`src/rtl/psk_sample_packer.sv`:
```
// Packs LANES consecutive samples into one DAC word and buffers the words in a
// first-word-fall-through FIFO. The producer cannot be stalled, so a word that
// finds the FIFO full is dropped and a sticky overflow flag is raised.
module psk_sample_packer #(
   parameter int SAMPLE_W   = 12,
   parameter int LANES      = 4,
   parameter int FIFO_DEPTH = 8
) (
   input  logic                          CLK,
   input  logic                          RESET,
   input  logic                          IN_VALID,
   input  logic [SAMPLE_W-1:0]           IN_DATA,
   input  logic                          IN_LAST,
   output logic                          OUT_VALID,
   input  logic                          OUT_READY,
   output logic [SAMPLE_W*LANES-1:0]     OUT_DATA,
   output logic [LANES-1:0]              OUT_KEEP,
   output logic                          OUT_LAST,
   output logic                          OVERFLOW,
   output logic [$clog2(FIFO_DEPTH):0]   FIFO_LEVEL
);

   localparam int WORD_W = SAMPLE_W * LANES;
   localparam int LANE_W = (LANES > 1) ? $clog2(LANES) : 1;
   localparam int PTR_W  = $clog2(FIFO_DEPTH);
   localparam int LVL_W  = PTR_W + 1;
   localparam logic [LANE_W-1:0] LAST_LANE = LANE_W'(LANES - 1);
   localparam logic [LVL_W-1:0]  FULL_LVL  = LVL_W'(FIFO_DEPTH);

   logic [LANE_W-1:0] r_lane;
   logic [WORD_W-1:0] r_pack;
   logic [PTR_W-1:0]  r_wr_ptr;
   logic [PTR_W-1:0]  r_rd_ptr;
   logic [LVL_W-1:0]  r_level;
   logic              r_overflow;

   logic [WORD_W-1:0] r_mem_data [FIFO_DEPTH];
   logic [LANES-1:0]  r_mem_keep [FIFO_DEPTH];
   logic              r_mem_last [FIFO_DEPTH];

   logic              w_commit;
   logic              w_pop;
   logic              w_full;
   logic              w_push;
   logic [WORD_W-1:0] w_commit_data;
   logic [LANES-1:0]  w_commit_keep;

   assign w_commit = IN_VALID && ((r_lane == LAST_LANE) || IN_LAST);
   assign w_full   = (r_level == FULL_LVL);
   assign w_pop    = OUT_VALID && OUT_READY;
   // A pop on the same edge frees the slot, so a commit into a full FIFO still lands.
   assign w_push   = w_commit && (!w_full || w_pop);

   // Lanes below the current one come from the pack register, the current lane
   // from the incoming sample, and everything above is forced to zero.
   always_comb begin
      w_commit_data = '0;
      w_commit_keep = '0;
      for (int i = 0; i < LANES; i++) begin
         if (LANE_W'(i) < r_lane) begin
            w_commit_data[i*SAMPLE_W +: SAMPLE_W] = r_pack[i*SAMPLE_W +: SAMPLE_W];
            w_commit_keep[i] = 1'b1;
         end else if (LANE_W'(i) == r_lane) begin
            w_commit_data[i*SAMPLE_W +: SAMPLE_W] = IN_DATA;
            w_commit_keep[i] = 1'b1;
         end
      end
   end

   // NOTE: sequential state is updated with non-blocking assignments so every
   // register samples the pre-edge values of the others, independent of order.
   always_ff @(posedge CLK) begin
      if (RESET) begin
         r_lane     <= '0;
         r_pack     <= '0;
         r_wr_ptr   <= '0;
         r_rd_ptr   <= '0;
         r_level    <= '0;
         r_overflow <= 1'b0;
      end else begin
         if (IN_VALID) begin
            if (w_commit) begin
               r_lane <= '0;
               r_pack <= '0;
            end else begin
               r_lane <= r_lane + LANE_W'(1);
               r_pack[r_lane*SAMPLE_W +: SAMPLE_W] <= IN_DATA;
            end
         end
         if (w_commit && !w_push) r_overflow <= 1'b1;
         if (w_push) r_wr_ptr <= r_wr_ptr + PTR_W'(1);
         if (w_pop)  r_rd_ptr <= r_rd_ptr + PTR_W'(1);
         case ({w_push, w_pop})
            2'b10:   r_level <= r_level + LVL_W'(1);
            2'b01:   r_level <= r_level - LVL_W'(1);
            default: r_level <= r_level;
         endcase
      end
   end

   // NOTE: the storage array has no reset; stale slots are never visible because
   // the outputs are masked whenever the level is zero.
   always_ff @(posedge CLK) begin
      if (w_push && !RESET) begin
         r_mem_data[r_wr_ptr] <= w_commit_data;
         r_mem_keep[r_wr_ptr] <= w_commit_keep;
         r_mem_last[r_wr_ptr] <= IN_LAST;
      end
   end

   assign OUT_VALID  = (r_level != '0);
   assign OUT_DATA   = OUT_VALID ? r_mem_data[r_rd_ptr] : '0;
   assign OUT_KEEP   = OUT_VALID ? r_mem_keep[r_rd_ptr] : '0;
   assign OUT_LAST   = OUT_VALID ? r_mem_last[r_rd_ptr] : 1'b0;
   assign OVERFLOW   = r_overflow;
   assign FIFO_LEVEL = r_level;

endmodule

```
`config.mk`:
```
export PLATFORM = asap7
export DESIGN_NAME = psk_sample_packer
export DESIGN_NICKNAME = d
export VERILOG_FILES = /design/src/rtl/psk_sample_packer.sv
export SDC_FILE = /design/constraint.sdc
export NUM_CORES = 1
export LEC_CHECK = 0
export ABC_AREA = 1
export ABC_CLOCK_PERIOD_IN_PS = 706
export BUFFER_PORTS_ARGS = -buffer_cell BUFx2_ASAP7_75t_R
export CAP_MARGIN = 10
export CORE_UTILIZATION = 45
export CORNER = TC
export CTS_BUF_LIST = BUFx16f_ASAP7_75t_R
export CTS_CLUSTER_DIAMETER = 10
export DETAILED_ROUTE_END_ITERATION = 12
export MAX_ROUTING_LAYER = M5
export PLACE_DENSITY = 0.63
export SYNTH_ARGS = -nofsm -noshare
export SYNTH_HDL_FRONTEND = slang
export SYNTH_SLANG_ARGS = --single-unit
```
`constraint.sdc`:
```
# times in ps, capacitances in fF
create_clock -name CLK -period 706 [get_ports CLK]
set_input_delay 176.5 -clock CLK [delete_from_list [all_inputs] [get_ports CLK]]
set_output_delay 176.5 -clock CLK [all_outputs]
set_load 2 [all_outputs]
```
`asap7_excerpts/config.mk`:
```
# Excerpt of asap7/config.mk
# The design's config.mk overrides what is set with ?=.
export DONT_USE_CELLS          = *x1p*_ASAP7* *xp*_ASAP7*
export DONT_USE_CELLS          += SDF* ICG*
export PLACE_DENSITY ?= 0.60
export MIN_ROUTING_LAYER       ?= M2
export MIN_CLK_ROUTING_LAYER   ?= M4
export MAX_ROUTING_LAYER       ?= M7
```
`asap7_excerpts/tech.lef`:
```
# Excerpt of asap7/lef/asap7_tech_1x_201209.lef
LAYER M1
  TYPE ROUTING ;
  DIRECTION VERTICAL ;
  PITCH 0.036 ;
  WIDTH 0.018 ;
END M1
LAYER M2
  TYPE ROUTING ;
  DIRECTION HORIZONTAL ;
  WIDTH 0.018 ;
  PITCH 0.045 0.036 ;
END M2
LAYER M3
  TYPE ROUTING ;
  DIRECTION VERTICAL ;
  PITCH 0.036 ;
  WIDTH 0.018 ;
END M3
LAYER M4
  TYPE ROUTING ;
  DIRECTION HORIZONTAL ;
  PITCH 0.048 ;
  WIDTH 0.024 ;
END M4
LAYER M5
  TYPE ROUTING ;
  DIRECTION VERTICAL ;
  PITCH 0.048 ;
  WIDTH 0.024 ;
END M5
LAYER M6
  TYPE ROUTING ;
  DIRECTION HORIZONTAL ;
  PITCH 0.064 ;
  WIDTH 0.032 ;
END M6
LAYER M7
  TYPE ROUTING ;
  DIRECTION VERTICAL ;
  PITCH 0.064 ;
  WIDTH 0.032 ;
  TYPE ROUTING ;
  DIRECTION VERTICAL ;
END M7
# Excerpt of asap7/lef/asap7sc7p5t_28_R_1x_220121a.lef
SITE asap7sc7p5t
  CLASS CORE ;
  SIZE 0.054 BY 0.270 ;
END asap7sc7p5t
```
`asap7_excerpts/setRC.tcl`:
```
# Excerpt of asap7/setRC.tcl
# kohm/um and fF/um, for estimates until the routed wires are extracted.
set_layer_rc -layer M2 -resistance 4.62311E-02 -capacitance 1.84542E-01
set_layer_rc -layer M3 -resistance 3.63251E-02 -capacitance 1.53955E-01
set_layer_rc -layer M4 -resistance 2.03083E-02 -capacitance 1.89434E-01
set_layer_rc -layer M5 -resistance 1.93005E-02 -capacitance 1.71593E-01
set_layer_rc -layer M6 -resistance 1.18619E-02 -capacitance 1.76146E-01
set_layer_rc -layer M7 -resistance 1.25311E-02 -capacitance 1.47030E-01
set_wire_rc -signal -resistance 3.23151E-02 -capacitance 1.73323E-01
set_wire_rc -clock -resistance 5.13971E-02 -capacitance 1.44549E-01
```
`asap7_excerpts/cells.lib`:
```
/* An excerpt, not the whole library; the values are those that the flow read. It holds, for a
   selection of cell families, the type with the most total area after synthesis (run 1). Some cells
   of the worst setup path after synthesis (run 1) are included. Some of that path's arcs have their
   delay table, in full. Where several tables fit an arc's edges, the slowest sets its delay; tables
   that set no delay on this path are left out. All files have the units and conditions of the
   first. Other cells, attributes and tables are omitted. */
/* asap7/lib/NLDM/asap7sc7p5t_AO_RVT_TT_nldm_211120.lib.gz */
library (asap7sc7p5t_AO_RVT_TT_nldm_211120) {
  delay_model : table_lookup;
  capacitive_load_unit (1,ff);
  leakage_power_unit : "1pW";
  time_unit : "1ps";
  voltage_unit : "1V";
  nom_temperature : 25;
  nom_voltage : 0.7;
  operating_conditions (PVT_0P7V_25C) {
    process : 1;
    temperature : 25;
    voltage : 0.7;
  }
  cell (AO21x1_ASAP7_75t_R) {
    area : 0.08748;
    leakage_power () {
      value : 121.333;
    }
    pin (Y) {
      direction : output;
      function : "(A1 * A2) + (B)";
    }
    pin (A1) {
      direction : input;
      capacitance : 0.556025;
    }
    pin (A2) {
      direction : input;
      capacitance : 0.57002;
    }
    pin (B) {
      direction : input;
      capacitance : 0.570737;
    }
  }
}
/* asap7/lib/NLDM/asap7sc7p5t_OA_RVT_TT_nldm_211120.lib.gz */
library (asap7sc7p5t_OA_RVT_TT_nldm_211120) {
  lu_table_template (delay_template_7x7_x1) {
    variable_1 : input_net_transition;
    variable_2 : total_output_net_capacitance;
  }
  cell (OAI21x1_ASAP7_75t_R) {
    area : 0.11664;
    pin (Y) {
      direction : output;
      function : "(!A1 * !A2) + (!B)";
      timing () {
        related_pin : "B";
        timing_sense : negative_unate;
        timing_type : combinational;
        when : "(!A1 * A2)";
        cell_fall (delay_template_7x7_x1) {
          index_1 ("5, 10, 20, 40, 80, 160, 320");
          index_2 ("0.72, 1.44, 2.88, 5.76, 11.52, 23.04, 46.08");
          values ( \
            "8.22744, 10.3949, 14.5718, 22.8155, 39.2879, 71.8663, 137.19", \
            "9.81541, 11.8825, 16.1018, 24.424, 40.7615, 73.4679, 138.733", \
            "12.418, 15.0063, 19.373, 27.5656, 44.0847, 76.5652, 142.019", \
            "15.9785, 19.4435, 25.0625, 34.3845, 50.7779, 83.1818, 148.368", \
            "20.6534, 25.3402, 32.9824, 45.1841, 64.108, 96.8758, 162.109", \
            "26.772, 32.9743, 43.1117, 59.5788, 85.2036, 123.983, 189.428", \
            "34.6669, 42.8067, 56.4126, 78.2367, 112.787, 164.733, 242.815" \
          );
        }
      }
    }
    pin (A1) {
      direction : input;
      capacitance : 1.1124;
    }
    pin (A2) {
      direction : input;
      capacitance : 0.952497;
    }
    pin (B) {
      direction : input;
      capacitance : 1.25069;
    }
  }
}
/* asap7/lib/NLDM/asap7sc7p5t_SEQ_RVT_TT_nldm_220123.lib */
library (asap7sc7p5t_SEQ_RVT_TT_nldm_220123) {
  cell (DFFHQNx1_ASAP7_75t_R) {
    area : 0.2916;
    leakage_power () {
      value : 229.737;
    }
    pin (QN) {
      direction : output;
      function : "IQN";
    }
    pin (CLK) {
      direction : input;
      capacitance : 0.474736;
    }
    pin (D) {
      direction : input;
      capacitance : 0.558822;
    }
    ff (IQN,IQNN) {
      clocked_on : "CLK";
      next_state : "!D";
    }
  }
}
/* asap7/lib/NLDM/asap7sc7p5t_SIMPLE_RVT_TT_nldm_211120.lib.gz */
library (asap7sc7p5t_SIMPLE_RVT_TT_nldm_211120) {
  lu_table_template (delay_template_7x7_x1) {
    variable_1 : input_net_transition;
    variable_2 : total_output_net_capacitance;
  }
  cell (AND3x1_ASAP7_75t_R) {
    area : 0.08748;
    pin (Y) {
      direction : output;
      function : "(A * B * C)";
      timing () {
        related_pin : "C";
        timing_sense : positive_unate;
        timing_type : combinational;
        cell_fall (delay_template_7x7_x1) {
          index_1 ("5, 10, 20, 40, 80, 160, 320");
          index_2 ("0.72, 1.44, 2.88, 5.76, 11.52, 23.04, 46.08");
          values ( \
            "15.2217, 17.9227, 22.8361, 32.3047, 51.0386, 88.4037, 163.031", \
            "17.0598, 19.7513, 24.6789, 34.1354, 52.8242, 90.1979, 164.866", \
            "20.4921, 23.1757, 28.1149, 37.596, 56.3429, 93.7186, 168.351", \
            "25.9776, 28.7748, 33.8401, 43.3522, 62.1222, 99.5001, 174.129", \
            "33.5416, 36.483, 41.5734, 51.1135, 69.9449, 107.366, 182.001", \
            "43.6568, 46.8735, 52.1871, 61.8455, 80.6515, 118.115, 192.813", \
            "57.1916, 60.8755, 66.6782, 76.5294, 95.3139, 132.64, 207.373" \
          );
        }
      }
    }
    pin (A) {
      direction : input;
      capacitance : 0.589755;
    }
    pin (B) {
      direction : input;
      capacitance : 0.553015;
    }
    pin (C) {
      direction : input;
      capacitance : 0.55229;
    }
  }
  cell (NAND3x1_ASAP7_75t_R) {
    area : 0.16038;
    leakage_power () {
      value : 116.986;
    }
    pin (Y) {
      direction : output;
      function : "(!A) + (!B) + (!C)";
    }
    pin (A) {
      direction : input;
      capacitance : 1.29358;
    }
    pin (B) {
      direction : input;
      capacitance : 1.26033;
    }
    pin (C) {
      direction : input;
      capacitance : 1.208;
    }
  }
  cell (NOR2x1_ASAP7_75t_R) {
    area : 0.08748;
    leakage_power () {
      value : 82.0628;
    }
    pin (Y) {
      direction : output;
      function : "(!A * !B)";
      timing () {
        related_pin : "B";
        timing_sense : negative_unate;
        timing_type : combinational;
        cell_rise (delay_template_7x7_x1) {
          index_1 ("5, 10, 20, 40, 80, 160, 320");
          index_2 ("0.72, 1.44, 2.88, 5.76, 11.52, 23.04, 46.08");
          values ( \
            "8.21993, 11.1629, 16.8677, 28.0452, 50.4656, 95.2178, 184.709", \
            "9.71345, 12.7294, 18.3724, 29.6078, 52.0548, 96.8005, 186.4", \
            "12.2779, 15.8252, 21.623, 32.8967, 55.2697, 99.886, 189.438", \
            "15.6756, 20.4139, 27.8606, 39.4473, 61.8779, 106.531, 195.971", \
            "19.9003, 26.358, 36.3008, 51.8688, 75.5422, 120.47, 208.914", \
            "25.2662, 33.8815, 47.4124, 68.0857, 99.8104, 147.629, 237.408", \
            "31.9081, 43.0836, 61.2083, 89.1961, 132.093, 195.567, 292.277" \
          );
        }
      }
    }
    pin (A) {
      direction : input;
      capacitance : 1.00136;
    }
    pin (B) {
      direction : input;
      capacitance : 1.01718;
    }
  }
}
```
# Use of the excerpt's cells after synthesis (run 1)
synth_cell_usage:
  columns: ["cell_type", "count", "area_um2"]
  rows:
  - ["DFFHQNx1", 468, 136.469]
  - ["AO21x1", 776, 67.884]
  - ["NOR2x1", 473, 41.378]
  - ["NAND3x1", 210, 33.680]
  - ["AND3x1", 22, 1.925]
  - ["OAI21x1", 8, 0.933]
  - ["types not in the excerpt (19)", 1163, 97.322]
  - ["all cells", 3120, 379.590]

# Cell delays on the worst setup path before layout (run 1)
# Ideal clock, no wire load.
synth_path_start:
  path_kind: "input-to-reg"
  input_arrival_ps: 176.5
synth_arcs:
  columns: ["cell_type", "arc", "edge_in_out", "input_transition_ps", "load_fF", "cell_delay_ps"]
  rows:
  - ["BUFx2", "A to Y", "rise to rise", 0.0, 5.09, 23.3]
  - ["OAI21x1", "B to Y", "rise to fall", 26.1, 7.19, 33.7]
  - ["INVx1", "A to Y", "fall to rise", 50.4, 4.18, 36.7]
  - ["NOR2x1", "B to Y", "rise to fall", 46.7, 2.51, 25.9]
  - ["FAx1", "CI to CON", "fall to rise", 31.1, 0.97, 28.7]
  - ["XOR2x2", "B to Y", "rise to fall", 44.7, 1.54, 34.0]
  - ["AND3x1", "C to Y", "fall to fall", 12.8, 0.55, 17.4]
  - ["OA21x2", "A1 to Y", "fall to fall", 8.5, 1.01, 23.7]
  - ["NOR2x1", "B to Y", "fall to rise", 9.9, 0.56, 9.0]
synth_path_end:
  arrival_time_ps: 409.0
  t_required_ps: 685.8
  path_slack_ps: 276.8

==> flow_summary.json, run 1 <==
{
  "outcome": "complete, no violations",
  "finalSetupTns_ps": 0,
  "clock.fmax_mhz": 1630,
  "ir_drop_mv": 2.86,
  "reg2reg_slack_ps": 267,
  "cts_setup_buffers": 0,
  "dpl.hpwl_mm": 4.80,
  "syn_area_per_cell_um2": 0.122,
  "maxCapViolCount": 0,
  "ys_ff_latch": 468,
  "grt_max_degree": 118,
  "track_usage": 0.134,
  "synth.area.top_cells": "DFFHQNx1 36%, AO21x1 18%, NOR2x1 11%, NAND3x1 8.9%, AOI21x1 8.5%",
  "yosysTopAreaCell": "DFFHQNx1",
  "postSynthNetCount": 3138,
  "grt_pass1_wl_mm": 12.8,
  "clk_latency_ps": 82,
  "grt_pass1_vias": 23500,
  "final_area_um2": 386,
  "dieArea_um2": 964,
  "r2r-end": "r_mem_data[5][13]$_DFFE_PP_",
  "die_w_um": 31.0,
  "power_density_nw_per_um2": 5810,
  "arrival_ps": 435,
  "max-slew-margin-rel": 0.119,
  "wl_mm": 8.38,
  "syn-instance-count": 3120,
  "fin_nets": 2989,
  "post_cts_resized": 0,
  "final_util": 0.461,
  "clock_skew_ps": 7.99,
  "cts_tree": "built",
  "critical_path.endpoint": "OUT_DATA[46]",
  "rsz0062_at_grt": "no",
  "drtIter0Drc": 568,
  "ys_warn_count": 1,
  "p_leak_nw": 340,
  "placed_cells": 3209,
  "numPortBuffers": 75,
  "yosysUniqueCellTypes": 25,
  "hold_violations": 0,
  "setup_violations": 0,
  "core_um2": 838,
  "start_kind": "flip-flop",
  "cts_made_buffers": 28,
  "ff2ff_path_depth": 9,
  "synth.cell_area_um2": 380,
  "r2r_start": "FIFO_LEVEL[3]$_SDFFE_PP0P_",
  "htree_levels": 1,
  "syn_to_final_growth_pct": 1.72,
  "fp.dieH_um": 31.0,
  "cts-root-buf": "BUFx16f",
  "p_total_mw": 2.24,
  "synth_top_area_frac": 0.360,
  "clkTransAtPathRegs_ps": 18,
  "worstPathMaxFanout": 53,
  "period_needed_ps": 612,
  "final_cells": 3259,
  "holdWs_ps": 62.1,
  "clock-sinks": 468,
  "dr.pass1.iters": 4,
  "drive_gt1_frac": 0.0772,
  "post_dp_cell_area_um2": 375,
  "grt-ovfl-total": 0,
  "wl_per_cell_um": 2.57,
  "worstPathRequired_ps": 530,
  "remaining_drc_errors": 0,
  "maxSlewViolCount": 0,
  "num_vias": 25300,
  "num_rows": 107,
  "criticalPathCategory": "flip-flop to output port",
  "yosysSeqAreaShare": 0.360,
  "ios": 76,
  "cts_buffer_depth": 3,
  "antenna_left": 0,
  "critPathCaptureType": "output port",
  "holdCritPathClass": "flip-flop to flip-flop",
  "start_util": 0.453,
  "gp_congestion": 0.586,
  "num_antenna_cells": 0,
  "final.setup.worst_slack_ps": 94.1,
  "worst_slew_pin_slew_ps": 282,
  "cts_hold_buf": 0,
  "place_ws_ps": 154,
  "fin_crit_sh": 0.867,
  "vias_per_cell": 7.77
}
## worst min path at each step
stage | to | start | cells past startpoint | slack [ps]
floorplan | r_mem_data[0][0]$_DFFE_PP_ | r_mem_data[0][0]$_DFFE_PP_ | 2 | 61
global placement | r_mem_data[0][46]$_DFFE_PP_ | r_mem_data[0][46]$_DFFE_PP_ | 2 | 62
detailed placement | r_mem_data[2][15]$_DFFE_PP_ | r_mem_data[2][15]$_DFFE_PP_ | 2 | 62
CTS | r_mem_data[2][15]$_DFFE_PP_ | r_mem_data[2][15]$_DFFE_PP_ | 2 | 62
global route | r_mem_data[6][8]$_DFFE_PP_ | r_mem_data[6][8]$_DFFE_PP_ | 2 | 64
finish | r_mem_data[6][24]$_DFFE_PP_ | r_mem_data[6][24]$_DFFE_PP_ | 2 | 62
## synth_stat cells
cell	number
AO21x1	776
NOR2x1	473
DFFHQNx1	468
AOI21x1	278
INVx1	264
NAND2x1	243
BUFx2	235
NAND3x1	210
BUFx3	46
AND2x2	26
AND3x1	22
BUFx6f	16
OR3x1	15
OA211x2	13
OAI21x1	8
BUFx4	5
OA21x2	5
AO32x1	4
NAND2x2	4
BUFx5	3
NOR2x2	2
BUFx12f	1
FAx1	1
NOR3x1	1
XOR2x2	1
## layout make-up
| cell class | count | area, um^2 |
|---|---|---|
| fillers | 4266 | 452 |
| multi-input cells | 2082 | 207 |
| flip-flops and latches | 468 | 137 |
| repair buffers | 127 | 11.9 |
| inverters | 264 | 11.6 |
| clock buffers | 29 | 9.30 |
| well taps | 268 | 7.81 |
| clock inverters | 21 | 1.98 |
## registers in the layout, summed over array words and instances (netlist names), named ones only
register / cells
r_lane: 2
OVERFLOW: 1
FIFO_LEVEL: 4
r_pack: 36
r_rd_ptr: 3
r_mem_keep: 24
r_mem_data: 384
r_mem_last: 8
r_wr_ptr: 3
## report_power, final
part	switching [mW]	leakage [nW]	internal (mW)	total, mW
Clock	0.297	16.5	0.294	0.591
Sequential	0.0475	103	0.931	0.979
Combinational	0.389	220	0.285	0.674
Total	0.733	340	1.51	2.24
## cells by family after synthesis
group | share of synthesized area
compound gates | 0.273
xor+xnor | 0.000423
fa+ha+maj | 0.000538
buf+inv | 0.0953
flops | 0.360
simple gates | 0.271
## critical path, cell delays in order, from the launching register on
cell and delay, ps:
DFFHQNx3 75, INVx3 75, BUFx3 70, AO21x1 27, AO21x1 17, AO21x1 22, AOI21x1 16, BUFx2 34
## placed cells by master, fill, tap and decap left out, types with 5 or more instances in the layout
| cell | synthesis | routed |
|---|---|---|
| NAND2x1 | 243 | 243 |
| BUFx2 | 235 | 75 |
| BUFx3 | 46 | 27 |
| INVx1 | 264 | 264 |
| OA21x2 | 5 | 5 |
| AOI21x1 | 278 | 278 |
| OAI21x1 | 8 | 8 |
| BUFx6f | 16 | 18 |
| NOR2x1 | 473 | 473 |
| NAND3x1 | 210 | 210 |
| AND3x1 | 22 | 22 |
| OA211x2 | 13 | 13 |
| DFFHQNx1 | 468 | 465 |
| INVx2 | 0 | 13 |
| AND2x2 | 26 | 26 |
| OR3x1 | 15 | 15 |
| AO21x1 | 776 | 776 |
| BUFx10 | 0 | 7 |
| BUFx16f | 0 | 29 |
## layer usage
metal  vias up  routed length (um)  global-route usage
M1        9861                   -                   -
M2       14200                3340               0.245
M3        1157                4260               0.223
M4         125                 656              0.0155
M5           0                 119              0.0116
M6           0                   0                   -
M7           -                   0                   -
Note: power is estimated with default switching activity, not from simulation.
==> run 2, diff against run 1 <==
- CORE_ASPECT_RATIO: unset -> 1.4
==> run 2 against run 1 <==
  * Global-route usage decreased by 0.16 points
  * Clock power is 10% lower
  * Power fell by 3.0%
  * Wire length is 1.9% lower
  * Worst setup slack worse by 39 ps
==> flow_summary.json, run 2 (same netlist as run 1, synthesis figures left out) <==
{
  "post_cts_resized": 0,
  "gp_congestion": 0.594,
  "largest_reg_flops": 384,
  "clock.fmax_mhz": 1540,
  "power_density_nw_per_um2": 5680,
  "clock-sinks": 468,
  "pwr-share-comb": 0.306,
  "critPathCaptureType": "output port",
  "max-slew-margin-rel": 0.0149,
  "cts_tree": "built",
  "remaining_drc_errors": 0,
  "hold_start": "r_mem_data[6][11]$_DFFE_PP_",
  "die_w_um": 26.5,
  "power.share.clock": 0.244,
  "cts_buffer_depth": 3,
  "wl_per_cell_um": 2.55,
  "path_cells": "BUFx6f, AO21x1, AO21x1, AO21x1, AOI21x1, BUFx2",
  "multiInputGateArea_um2": 207,
  "r2r_start": "r_lane[1]$_SDFFE_PP0P_",
  "m4WireLength_um": 612,
  "drive_gt1_frac": 0.0719,
  "vias_per_cell": 7.75,
  "p_leak_nw": 336,
  "finalSetupTns_ps": 0,
  "cp_top_family": "compound AO/OA/AOI/OAI gates",
  "numPortBuffers": 75,
  "cts-root-buf": "BUFx16f",
  "cts_made_buffers": 25,
  "syn_to_final_growth_pct": 0.907,
  "dpl.hpwl_mm": 4.74,
  "drtIter0Drc": 518,
  "seqCellArea_um2": 137,
  "holdWs_ps": 62.1,
  "cts_hold_buf": 0,
  "p_int_mw": 1.47,
  "max_stage_delay_ps": 102,
  "fillers": 4196,
  "worst_slew_pin_slew_ps": 315,
  "final_cell_mix": "776 x AO21x1, 473 x NOR2x1, 465 x DFFHQNx1",
  "grt_max_degree": 133,
  "outcome": "complete, no violations",
  "fp.dieH_um": 36.4,
  "dieArea_um2": 965,
  "clkTransAtPathRegs_ps": 21,
  "final_util": 0.459,
  "cp_common_cell": "AO21x1",
  "criticalPathCategory": "flip-flop to output port",
  "top_register": "r_mem_data",
  "post_dp_cell_area_um2": 374,
  "fin_crit_sh": 0.922,
  "worstPathRequired_ps": 530,
  "worstPathMaxFanout": 116,
  "core_um2": 834,
  "maxSlewViolCount": 0,
  "m2Wirelength_mm": 3.18,
  "ir_drop_mv": 2.43,
  "sequentialPowerShare": 0.450,
  "num_antenna_cells": 0,
  "maxCapViolCount": 0,
  "wl_mm": 8.22,
  "arrival_ps": 474,
  "grt_pass1_vias": 23400,
  "ios": 76,
  "start_kind": "flip-flop",
  "period_needed_ps": 651,
  "power.net_switching_mw": 0.710,
  "grt_pass1_wl_mm": 12.7,
  "start_util": 0.455,
  "fin_nets": 2978,
  "cts_setup_buffers": 0,
  "holdCritPathClass": "flip-flop to flip-flop",
  "grt-ovfl-total": 0,
  "wl_m3_mm": 4.31,
  "num_vias": 25000,
  "antenna_left": 0,
  "setup_violations": 0,
  "htree_levels": 1,
  "slowest_stage": "DFFHQNx3",
  "clk_latency_ps": 79,
  "track_usage": 0.132,
  "rsz0062_at_grt": "no",
  "hold_violations": 0,
  "reg.largest.list": "r_mem_data (384), r_pack (36), r_mem_keep (24)",
  "dr.pass1.iters": 4,
  "num_rows": 126,
  "p_sw_frac": 0.326,
  "worst-path-buf-inv": 2,
  "clock_skew_ps": 7.51,
  "final_area_um2": 383,
  "final_common_cell": "AO21x1"
}
-- run 2: worst min-delay path, delay by kind of cell, from the launching register on --
| family | cells | cell delay [ps] |
|---|---|---|
| AND/OR/NAND/NOR | 1 | 7 |
| flip-flops | 1 | 53 |
| AO/OA/AOI/OAI | 1 | 17 |
-- run 2: layout make-up --
cell class | instances | area share
timing repair buffer | 119 | 0.0292
clock buffer | 25 | 0.0209
tap | 252 | 0.0192
inverter | 264 | 0.0304
multi-input combinational | 2082 | 0.540
clock inverter | 19 | 0.00350
sequential | 468 | 0.356
-- run 2: power groups by stage --
stage	clock network, mW	logic, mW	registers, mW
detailed placement	0	0.671	1.01
global route	0.557	0.704	0.983
global placement	0	0.666	1.01
CTS	0.535	0.673	0.981
finish	0.530	0.666	0.980
floorplan	0	0.565	0.998
-- run 2: final timing paths --
| path | end | slack (ps) | depth (start not counted) |
|---|---|---|---|
| setup / recovery | OUT_DATA[3] | 55 | 6 |
| hold / removal | r_mem_data[6][11]$_DFFE_PP_ | 62 | 2 |
| setup reg to reg | r_mem_data[1][31]$_DFFE_PP_ | 215 | 7 |
| hold reg to reg | r_mem_data[6][11]$_DFFE_PP_ | 62 | 2 |
-- run 2: metrics by stage --
step                std cells  power [mW]  worst slack (ps)
finish                   3229        2.18              55.2
global route             3229        2.24              41.8
CTS                      3229        2.19              74.2
detailed placement       3185        1.68               162
global placement         3185        1.67               163
floorplan                3120        1.56               277
-- run 2: per-layer routing --
metal | vias up | global-route usage | share of wire
M1 | 9836 | - | -
M2 | 14000 | 0.234 | 0.39
M3 | 1091 | 0.226 | 0.52
M4 | 99 | 0.0142 | 0.074
M5 | 0 | 0.0126 | 0.014
M6 | 0 | - | 0
M7 | - | - | 0
==> run 3, diff against run 2 <==
- CORE_UTILIZATION: 45 -> 35
- PLACE_DENSITY: 0.63 -> 0.52
==> run 3 against run 2 <==
  * Highest routed layer unchanged
  * Worst setup slack worse by 53 ps
  * The run now ends with max-slew violations unresolved
  * Final area up 1.9%
  * Non-clock buffer count up 10
  * Hold slack about the same
  * Count of clock-buffer cells in the layout up 6
  * Sequential power about the same
  * Sequential cell count unchanged
  * Critical endpoint is now OUT_DATA[31]
  * Clock power up 15%
  * Largest cell class unchanged
  * Combinational power up 2%
  * Die area up 27%
==> flow_summary.json, run 3 (same netlist as run 1, synthesis figures left out) <==
{
  "p_leak_nw": 344,
  "clock_skew_ps": 8.39,
  "drtIter0Drc": 496,
  "critPathCaptureType": "output port",
  "cp_top_family": "buffers and inverters",
  "worstPathMaxFanout": 85,
  "max_stage_delay_ps": 85,
  "ios": 76,
  "top_register": "r_mem_data",
  "hold_violations": 0,
  "dpl.hpwl_mm": 5.03,
  "num_vias": 25200,
  "period_needed_ps": 704,
  "dr.pass1.iters": 4,
  "maxCapViolCount": 0,
  "start_kind": "flip-flop",
  "fin_crit_sh": 0.997,
  "final_cells": 3353,
  "die_w_um": 29.8,
  "setup_violations": 0,
  "arrival_ps": 528,
  "outcome": "complete, but fails checks",
  "start_util": 0.352,
  "holdCritPathClass": "flip-flop to flip-flop",
  "cp_common_cell": "AO21x1",
  "r2r_start": "r_lane[0]$_SDFFE_PP0P_",
  "cts_buffer_depth": 3,
  "placed_cells": 3299,
  "clkTransAtPathRegs_ps": 18,
  "grt_pass1_wl_mm": 13.3,
  "grt-ovfl-total": 0,
  "drive_gt1_frac": 0.0769,
  "vias_per_cell": 7.50,
  "clock-sinks": 468,
  "hold_start": "r_mem_data[4][10]$_DFFE_PP_",
  "remaining_drc_errors": 0,
  "grt_max_degree": 164,
  "core_um2": 1080,
  "num_rows": 144,
  "cts-root-buf": "BUFx16f",
  "syn_to_final_growth_pct": 2.78,
  "rsz0062_at_grt": "yes",
  "ir_drop_mv": 2.89,
  "violations": "max-slew violations",
  "dieArea_um2": 1220,
  "htree_levels": 1,
  "wl_per_cell_um": 2.63,
  "final_cell_mix": "776 x AO21x1, 473 x NOR2x1, 465 x DFFHQNx1",
  "numPortBuffers": 75,
  "final_util": 0.362,
  "criticalPathCategory": "flip-flop to output port",
  "fp.dieH_um": 41.0,
  "num_antenna_cells": 0,
  "cts_tree": "built",
  "gp_congestion": 0.575,
  "wl_mm": 8.80,
  "clock.fmax_mhz": 1420,
  "worst-path-buf-inv": 4,
  "clk_latency_ps": 81,
  "worstPathRequired_ps": 530,
  "path_cells": "BUFx10, BUFx24, BUFx24, AO21x1, AO21x1, AO21x1, AOI21x1, BUFx2",
  "fin_nets": 2990,
  "worst_slew_pin_slew_ps": 355,
  "grt_pass1_vias": 23500,
  "max-slew-margin-rel": -0.110,
  "largest_reg_flops": 384,
  "cts_made_buffers": 27,
  "antenna_left": 0,
  "slowest_stage": "DFFHQNx3",
  "maxSlewViolCount": 32,
  "final_common_cell": "AO21x1",
  "power_density_nw_per_um2": 5810,
  "reg2reg_slack_ps": 197,
  "reg.largest.list": "r_mem_data (384), r_pack (36), r_mem_keep (24)",
  "track_usage": 0.111
}
[run 3: changes by cell type in the layout (fill, tap and decap cells not counted)]
| cell | previous run | this run |
|---|---|---|
| BUFx10 | 8 | 10 |
| BUFx16f | 25 | 31 |
| BUFx24 | 0 | 2 |
| BUFx3 | 20 | 25 |
| BUFx6f | 16 | 17 |
| CKINVDCx10 | 1 | 0 |
| CKINVDCx11 | 0 | 1 |
| INVx1 | 267 | 266 |
| INVx2 | 11 | 8 |
| INVx3 | 3 | 4 |
| INVx5 | 0 | 1 |
| INVx8 | 0 | 1 |
[run 3: path summary, 6_finish.rpt]
| kind | end | cells past startpoint |
|---|---|---|
| setup reg to reg | r_mem_data[1][29]$_DFFE_PP_ | 7 |
| hold / removal | r_mem_data[4][10]$_DFFE_PP_ | 2 |
| hold reg to reg | r_mem_data[4][10]$_DFFE_PP_ | 2 |
| setup / recovery | OUT_DATA[31] | 8 |
[run 3: stage by stage]
stage	total power [mW]	TNS, ps	setup WS [ps]	instance area, um^2	hold WS (ps)
finish	2.27	0	1.99	390	62.1
global route	2.34	-0.814	-0.814	390	63.4
CTS	2.28	0	44.8	389	62.4
detailed placement	1.69	0	150	378	62.2
global placement	1.68	0	149	378	62.0
floorplan	1.56	0	277	380	60.9
[run 3: layer usage]
| metal | GRT usage | part of all wire | wire length [um] |
|---|---|---|---|
| M6 | - | 0 | 0 |
| M7 | - | 0 | 0 |
| M4 | 0.00951 | 0.054 | 474 |
| M3 | 0.194 | 0.52 | 4620 |
| M2 | 0.197 | 0.41 | 3590 |
| M5 | 0.0103 | 0.014 | 119 |
[run 3: layout make-up]
type	instances	area, um^2
fillers	5086	689
multi-input cells	2082	207
flip-flops and latches	468	137
repair buffers	129	13.0
inverters	264	11.6
well taps	361	10.5
clock buffers	31	9.94
clock inverters	18	1.47
[run 3: repair_timing]
action / in CTS / in global routing
setup buffers: 0 / 3
hold buffers: 0 / 0
resized for setup: 0 / 0
endpoints found under the setup margin: 0 / 16
[run 3: worst min-delay path: cells and delay by family (launching register included)]
family	cells	cell delay [ps]
AO/OA/AOI/OAI	1	17
flip-flops	1	52
AND/OR/NAND/NOR	1	7
[run 3: where the power goes]
group	switching [mW]	leakage [nW]	internal, mW
logic	0.387	223	0.292
registers	0.0482	103	0.931
clock network	0.299	17.2	0.311
